`src/rtl/lsu_dmem_ctrl.sv`:
```
// Load/store controller: accepts one request at a time, drives one dmem access cycle,
// and returns a registered, extended load result or error flags to writeback.
module lsu_dmem_ctrl #(
    parameter logic [63:0] MEM_BASE  = 64'h0000_0000_8000_0000,
    parameter logic [63:0] MEM_BYTES = 64'h0000_0000_0800_0000
) (
    input  logic        clk,
    input  logic        reset,
    input  logic        req_valid,
    output logic        req_ready,
    input  logic        req_is_store,
    input  logic [1:0]  req_size,
    input  logic        req_unsigned,
    input  logic [63:0] req_addr,
    input  logic [63:0] req_wdata,
    input  logic [4:0]  req_rd,
    output logic        dmem_en,
    output logic [63:0] dmem_addr,
    input  logic [63:0] dmem_rdata,
    output logic [63:0] dmem_wdata,
    output logic [63:0] dmem_wmask,
    output logic        dmem_wen,
    output logic        resp_valid,
    input  logic        resp_ready,
    output logic [63:0] resp_data,
    output logic [4:0]  resp_rd,
    output logic        resp_is_store,
    output logic        resp_misaligned,
    output logic        resp_fault
);

    typedef enum logic [1:0] {IDLE, ACCESS, RESP} state_t;

    state_t      state_q, state_d;
    logic        isStore_q, isStore_d;
    logic [1:0]  size_q, size_d;
    logic        unsigned_q, unsigned_d;
    logic [63:0] addr_q, addr_d;
    logic [63:0] wdata_q, wdata_d;
    logic [4:0]  rd_q, rd_d;
    logic [63:0] respData_q, respData_d;
    logic        misaligned_q, misaligned_d;
    logic        fault_q, fault_d;

    logic        accept;
    logic        reqMisaligned;
    logic        reqFault;
    logic [5:0]  shamt;
    logic [63:0] laneMask;
    logic [63:0] shiftedRdata;
    logic [63:0] loadExt;

    assign shamt        = {addr_q[2:0], 3'b000};
    assign shiftedRdata = dmem_rdata >> shamt;

    always_comb begin
        reqMisaligned = ((req_size == 2'd1) && req_addr[0])
                     || ((req_size == 2'd2) && (req_addr[1:0] != 2'b00))
                     || ((req_size == 2'd3) && (req_addr[2:0] != 3'b000));
        // Subtraction only happens once addr >= MEM_BASE, so it cannot wrap.
        reqFault = (req_addr < MEM_BASE) || ((req_addr - MEM_BASE) >= MEM_BYTES);
    end

    always_comb begin
        laneMask = 64'hFFFF_FFFF_FFFF_FFFF;
        loadExt  = shiftedRdata;
        case (size_q)
            2'd0: begin
                laneMask = 64'h0000_0000_0000_00FF;
                loadExt  = unsigned_q ? {56'd0, shiftedRdata[7:0]}
                                      : {{56{shiftedRdata[7]}}, shiftedRdata[7:0]};
            end
            2'd1: begin
                laneMask = 64'h0000_0000_0000_FFFF;
                loadExt  = unsigned_q ? {48'd0, shiftedRdata[15:0]}
                                      : {{48{shiftedRdata[15]}}, shiftedRdata[15:0]};
            end
            2'd2: begin
                laneMask = 64'h0000_0000_FFFF_FFFF;
                loadExt  = unsigned_q ? {32'd0, shiftedRdata[31:0]}
                                      : {{32{shiftedRdata[31]}}, shiftedRdata[31:0]};
            end
            default: begin
                laneMask = 64'hFFFF_FFFF_FFFF_FFFF;
                loadExt  = shiftedRdata;
            end
        endcase
    end

    always_comb begin
        state_d      = state_q;
        isStore_d    = isStore_q;
        size_d       = size_q;
        unsigned_d   = unsigned_q;
        addr_d       = addr_q;
        wdata_d      = wdata_q;
        rd_d         = rd_q;
        respData_d   = respData_q;
        misaligned_d = misaligned_q;
        fault_d      = fault_q;
        dmem_en      = 1'b0;
        dmem_wen     = 1'b0;
        dmem_addr    = 64'd0;
        dmem_wdata   = 64'd0;
        dmem_wmask   = 64'd0;
        req_ready    = (state_q == IDLE) || ((state_q == RESP) && resp_ready);
        accept       = req_valid && req_ready;

        case (state_q)
            ACCESS: begin
                dmem_en    = 1'b1;
                dmem_wen   = isStore_q;
                dmem_addr  = {addr_q[63:3], 3'b000};
                dmem_wdata = wdata_q << shamt;
                dmem_wmask = laneMask << shamt;
                if (!isStore_q) begin
                    respData_d = loadExt;
                end
                state_d = RESP;
            end
            RESP: begin
                if (resp_ready) begin
                    state_d = IDLE;
                end
            end
            default: ;
        endcase

        // A new request may overlap the handoff of the previous response.
        if (accept) begin
            isStore_d    = req_is_store;
            size_d       = req_size;
            unsigned_d   = req_unsigned;
            addr_d       = req_addr;
            wdata_d      = req_wdata;
            rd_d         = req_rd;
            respData_d   = 64'd0;
            misaligned_d = reqMisaligned;
            fault_d      = reqFault;
            state_d      = (reqMisaligned || reqFault) ? RESP : ACCESS;
        end
    end

    always_ff @(posedge clk or posedge reset) begin
        if (reset) begin
            state_q      <= IDLE;
            isStore_q    <= 1'b0;
            size_q       <= 2'd0;
            unsigned_q   <= 1'b0;
            addr_q       <= 64'd0;
            wdata_q      <= 64'd0;
            rd_q         <= 5'd0;
            respData_q   <= 64'd0;
            misaligned_q <= 1'b0;
            fault_q      <= 1'b0;
        end else begin
            state_q      <= state_d;
            isStore_q    <= isStore_d;
            size_q       <= size_d;
            unsigned_q   <= unsigned_d;
            addr_q       <= addr_d;
            wdata_q      <= wdata_d;
            rd_q         <= rd_d;
            respData_q   <= respData_d;
            misaligned_q <= misaligned_d;
            fault_q      <= fault_d;
        end
    end

    assign resp_valid      = (state_q == RESP);
    assign resp_data       = respData_q;
    assign resp_rd         = rd_q;
    assign resp_is_store   = isStore_q;
    assign resp_misaligned = misaligned_q;
    assign resp_fault      = fault_q;

endmodule

```
`config.mk`:
```
export PLATFORM = asap7
export DESIGN_NAME = lsu_dmem_ctrl
export DESIGN_NICKNAME = d
export VERILOG_FILES = /design/src/rtl/lsu_dmem_ctrl.sv
export SDC_FILE = /design/constraint.sdc
export NUM_CORES = 1
export LEC_CHECK = 0
export BUFFER_PORTS_ARGS = -buffer_cell BUFx2_ASAP7_75t_R
export CORE_MARGIN = 1
export CORE_UTILIZATION = 55
export CORNER = TC
export CTS_CLUSTER_DIAMETER = 25
export DETAILED_ROUTE_END_ITERATION = 10
export PLACE_DENSITY = 0.83
export SLEW_MARGIN = 20
export SYNTH_ARGS = -nofsm -noshare
export SYNTH_HDL_FRONTEND = slang
export SYNTH_SLANG_ARGS = --single-unit
```
`constraint.sdc`:
```
# times in ps, capacitances in fF
create_clock -name clk -period 830 [get_ports clk]
set_clock_uncertainty 20 [all_clocks]
set_input_delay 166 -clock clk [delete_from_list [all_inputs] [get_ports clk]]
set_output_delay 166 -clock clk [all_outputs]
set_load 2 [all_outputs]
```
==> results.yml <==
run:
  max_cap_viol_count: 0
worst_hold_path:
  holdPathStages: 1
  hold_path_class: "reg -> reg"
  hp-start: "resp_data[19]"
  holdPathEnd: "resp_data[19]"
synth:
  synth-async-reset-ratio: 1.00
  syn-instance-count: 1765
  ys_seq_area_frac: 0.346
  synth_compound_area_frac: 0.345
  synthSimpleGateAreaFrac: 0.198
  ys_ff_latch: 205
  synth_cell_types: 34
  yosysWarningCount: 1
  yosys.area_share.adder: 0
  yosys_most_used_dff: "DFFASRHQNx1"
  avgSynthCellArea_sq_um: 0.127
  synth_xor_area_frac: 0.00286
  synth_comb_area_leader: "compound AO/OA/AOI/OAI gates"
  synth_area_sq_um: 225
clocking:
  hold_buffers: 0
  clk_pin_slew_worst_paths_ps: 15
  cts_resized: 0
  cts_setup_buffers: 0
  cts_buffers: 25
  cts_root_buf: "BUFx4"
  clock_path_buffers: 3
  clock-sinks: 205
  htreeDepth: 1
  cts_tree: "done"
  clk_latency_ps: 102
power:
  comb_power_share: 0.116
  switching_share: 0.270
  max-vdd-ir-drop_mv: 1.07
  p_int_mw: 0.396
  clockPowerShare: 0.479
  leakagePower_nw: 254
  p_per_area_nw_per_um2: 2050
  seqPwrFrac: 0.405
  p_sw_mw: 0.146
sta:
  maxSlewViolCount: 0
  rsz0062_at_grt: "false"
  fin_tns_setup_ps: 0
  worst_pin_slew_ps: 261
  relSlewSlack: 0.184
  hold_viol: 0
  fin_crit_sh: 0.864
  fmax_mhz: 1390
  min_period_ps: 717
  setup_viol: 0
die:
  rows: 74
  die_w_um: 22.2
  die-area_sq_um: 493
  coreArea_sq_um: 402
  initial_core_util: 0.558
  ios: 473
  die_y_um: 22.2
cells_and_area:
  layout-drive-gt1-share: 0.434
  fillCellCount: 2133
  fin_nets: 2461
  area.growth.synth_to_final_pct: 18.0
  final_util: 0.659
  diodes: 0
drt:
  drt-total-wl_um: 6540
  viasPerCell: 8.12
  drcViolationCount: 0
  drt_iter0_drc: 621
  num_vias: 19700
  final_antenna_net_count: 0
  firstDrtPassIters: 4
  routedWlPerCell_um: 2.70
setup_path:
  setup.worst_path.class: "reg -> out"
  critPathArrivalTime_ps: 531
  reg2reg_slack_ps: 261
  cp.required_ps: 644
  r2r_cells: 10
  startpoint_type: "register"
  worst-path-max-fanout: 199
  cp_slowest_stage_delay_ps: 93
  slowest_stage: "NAND2x1"
  r2r_start: "addr_q[1]"
  end_kind: "primary output"
  path_cells: "BUFx10 -> NAND2x1 -> OR3x1 -> OAI21x1 -> BUFx2"
  timing.rr.end: "resp_data[17]"
global_routing:
  grt_pass1_wl_um: 9580
  grt_pass1_vias: 17400
  grt_usage: 0.154
  overflow: 0
  grt_max_degree: 200
placement:
  hpwl_um: 4840
  place.gp.congestion: 0.641
  port_buffers: 469
status:
  outcome: "completed"
-- power by group through the flow --
stage / registers, mW / logic (mW) / clock network, mW
finish: 0.220 / 0.0629 / 0.260
detailed placement: 0.225 / 0.0616 / 0
floorplan: 0.228 / 0.0356 / 0
global placement: 0.225 / 0.0611 / 0
CTS: 0.220 / 0.0618 / 0.261
global route: 0.219 / 0.0657 / 0.271
-- through the flow --
| stage | hold slack [ps] | instance area, sq um | power (mW) | setup slack (ps) | cells |
|---|---|---|---|---|---|
| 2_1_floorplan | 35.2 | 234 | 0.264 | 81.8 | 1971 |
| 3_3_place_gp | 37.1 | 257 | 0.286 | 251 | 2375 |
| 3_5_place_dp | 37.4 | 257 | 0.287 | 249 | 2375 |
| 4_1_cts | 37.0 | 264 | 0.542 | 135 | 2421 |
| 5_1_grt | 38.0 | 265 | 0.556 | 95.5 | 2423 |
| 6_report | 36.6 | 265 | 0.543 | 113 | 2423 |
-- how the worst max path moves through the flow --
stage | end | slack (ps) | cells past startpoint | startpoint
final | dmem_wmask[34] | 113 | 5 | addr_q[0]
after global placement | dmem_wmask[36] | 251 | 5 | addr_q[0]
after detailed placement | dmem_wdata[34] | 249 | 5 | addr_q[2]
after floorplan | addr_q[0] | 82 | 1 | reset
after global routing | dmem_wmask[37] | 96 | 5 | addr_q[0]
after CTS | dmem_wmask[34] | 135 | 5 | addr_q[0]
-- Yosys cell counts, drive strengths merged, types with 2 or more instances --
cell | instances | area (sq um)
AO221 | 3 | 0.437
OA21 | 196 | 20.0
OR4 | 22 | 2.29
NAND2 | 227 | 19.9
INV | 166 | 7.26
XNOR2 | 4 | 0.642
OA31 | 42 | 9.19
OAI22 | 41 | 5.98
OA211 | 102 | 11.9
NOR3 | 2 | 0.321
OA33 | 33 | 4.81
BUF | 232 | 17.1
AO22 | 26 | 3.41
OR5 | 14 | 1.65
OR3 | 48 | 4.20
NOR2 | 87 | 7.61
OAI21 | 37 | 4.32
AO21 | 129 | 11.3
AND2 | 57 | 4.99
AOI22 | 2 | 0.292
AOI21 | 10 | 1.17
AND3 | 29 | 2.54
OR2 | 9 | 0.787
DFFASRHQN | 205 | 77.7
AO32 | 37 | 4.32
-- registers in the layout (all words and copies together), names as in the netlist --
signal	flops
resp_is_store	1
unsigned_q	1
wdata_q	64
state_q	2
resp_misaligned	1
resp_fault	1
resp_rd	5
size_q	2
addr_q	64
resp_data	64
-- logic make-up after synthesis --
| logic type | after synthesis |
|---|---|
| other | 2 |
| AOI/OAI and AO/OA | 660 |
| buffers and inverters | 398 |
| DFF | 205 |
| xor gates and xnor gates | 4 |
| and+or+nand+nor | 496 |
-- metal layers --
| metal | routed length (um) | global-route usage | vias to the layer above |
|---|---|---|---|
| M4 | 1080 | 0.0677 | 419 |
| M6 | 0 | 0 | 0 |
| M5 | 440 | 0.0591 | 4 |
| M3 | 3180 | 0.312 | 2010 |
| M1 | - | - | 6906 |
| M2 | 1840 | 0.318 | 10300 |
| M7 | 0 | 0 | - |
-- area by class of cell --
type,count,area [sq um],share of cell area
inverters,166,7.35,0.0277
tie cells,208,9.10,0.0343
repair buffers,490,37.3,0.141
multi-input cells,1160,123,0.462
well taps,148,4.32,0.0163
flip-flops and latches,205,77.7,0.293
clock buffers,44,6.65,0.0251
clock inverters,2,0.204,0.000770
-- critical path, delay by kind of cell (launching register included) --
family / cells / cell delay [ps]
AND/OR/NAND/NOR: 2 / 167
flip-flops: 1 / 69
AO/OA/AOI/OAI: 1 / 53
buffers and inverters: 2 / 95
-- placed cells by master (no fill, tap or decap), types with 3 or more instances in the layout --
| master | instances |
|---|---|
| BUFx2 | 478 |
| NAND2x1 | 227 |
| DFFASRHQNx1 | 205 |
| TIEHIx1 | 205 |
| OA21x2 | 196 |
| INVx1 | 162 |
| AO21x1 | 129 |
| OA211x2 | 102 |
| NOR2x1 | 87 |
| AND2x2 | 57 |
| OR3x1 | 48 |
| OA31x2 | 42 |
| OAI22x1 | 41 |
| OAI21x1 | 37 |
| AO32x1 | 37 |
| OA33x2 | 33 |
| AND3x1 | 29 |
| BUFx8 | 29 |
| AO22x1 | 26 |
| OR4x1 | 19 |
| OR5x1 | 13 |
| BUFx3 | 13 |
| AOI21x1 | 10 |
| OR2x2 | 9 |
| BUFx10 | 6 |
| XNOR2x2 | 4 |
| INVx2 | 3 |
| AO221x1 | 3 |
| OR4x2 | 3 |
| TIELOx1 | 3 |
| BUFx4 | 3 |
| BUFx6f | 3 |
Note: power is estimated with default switching activity, not from simulation.
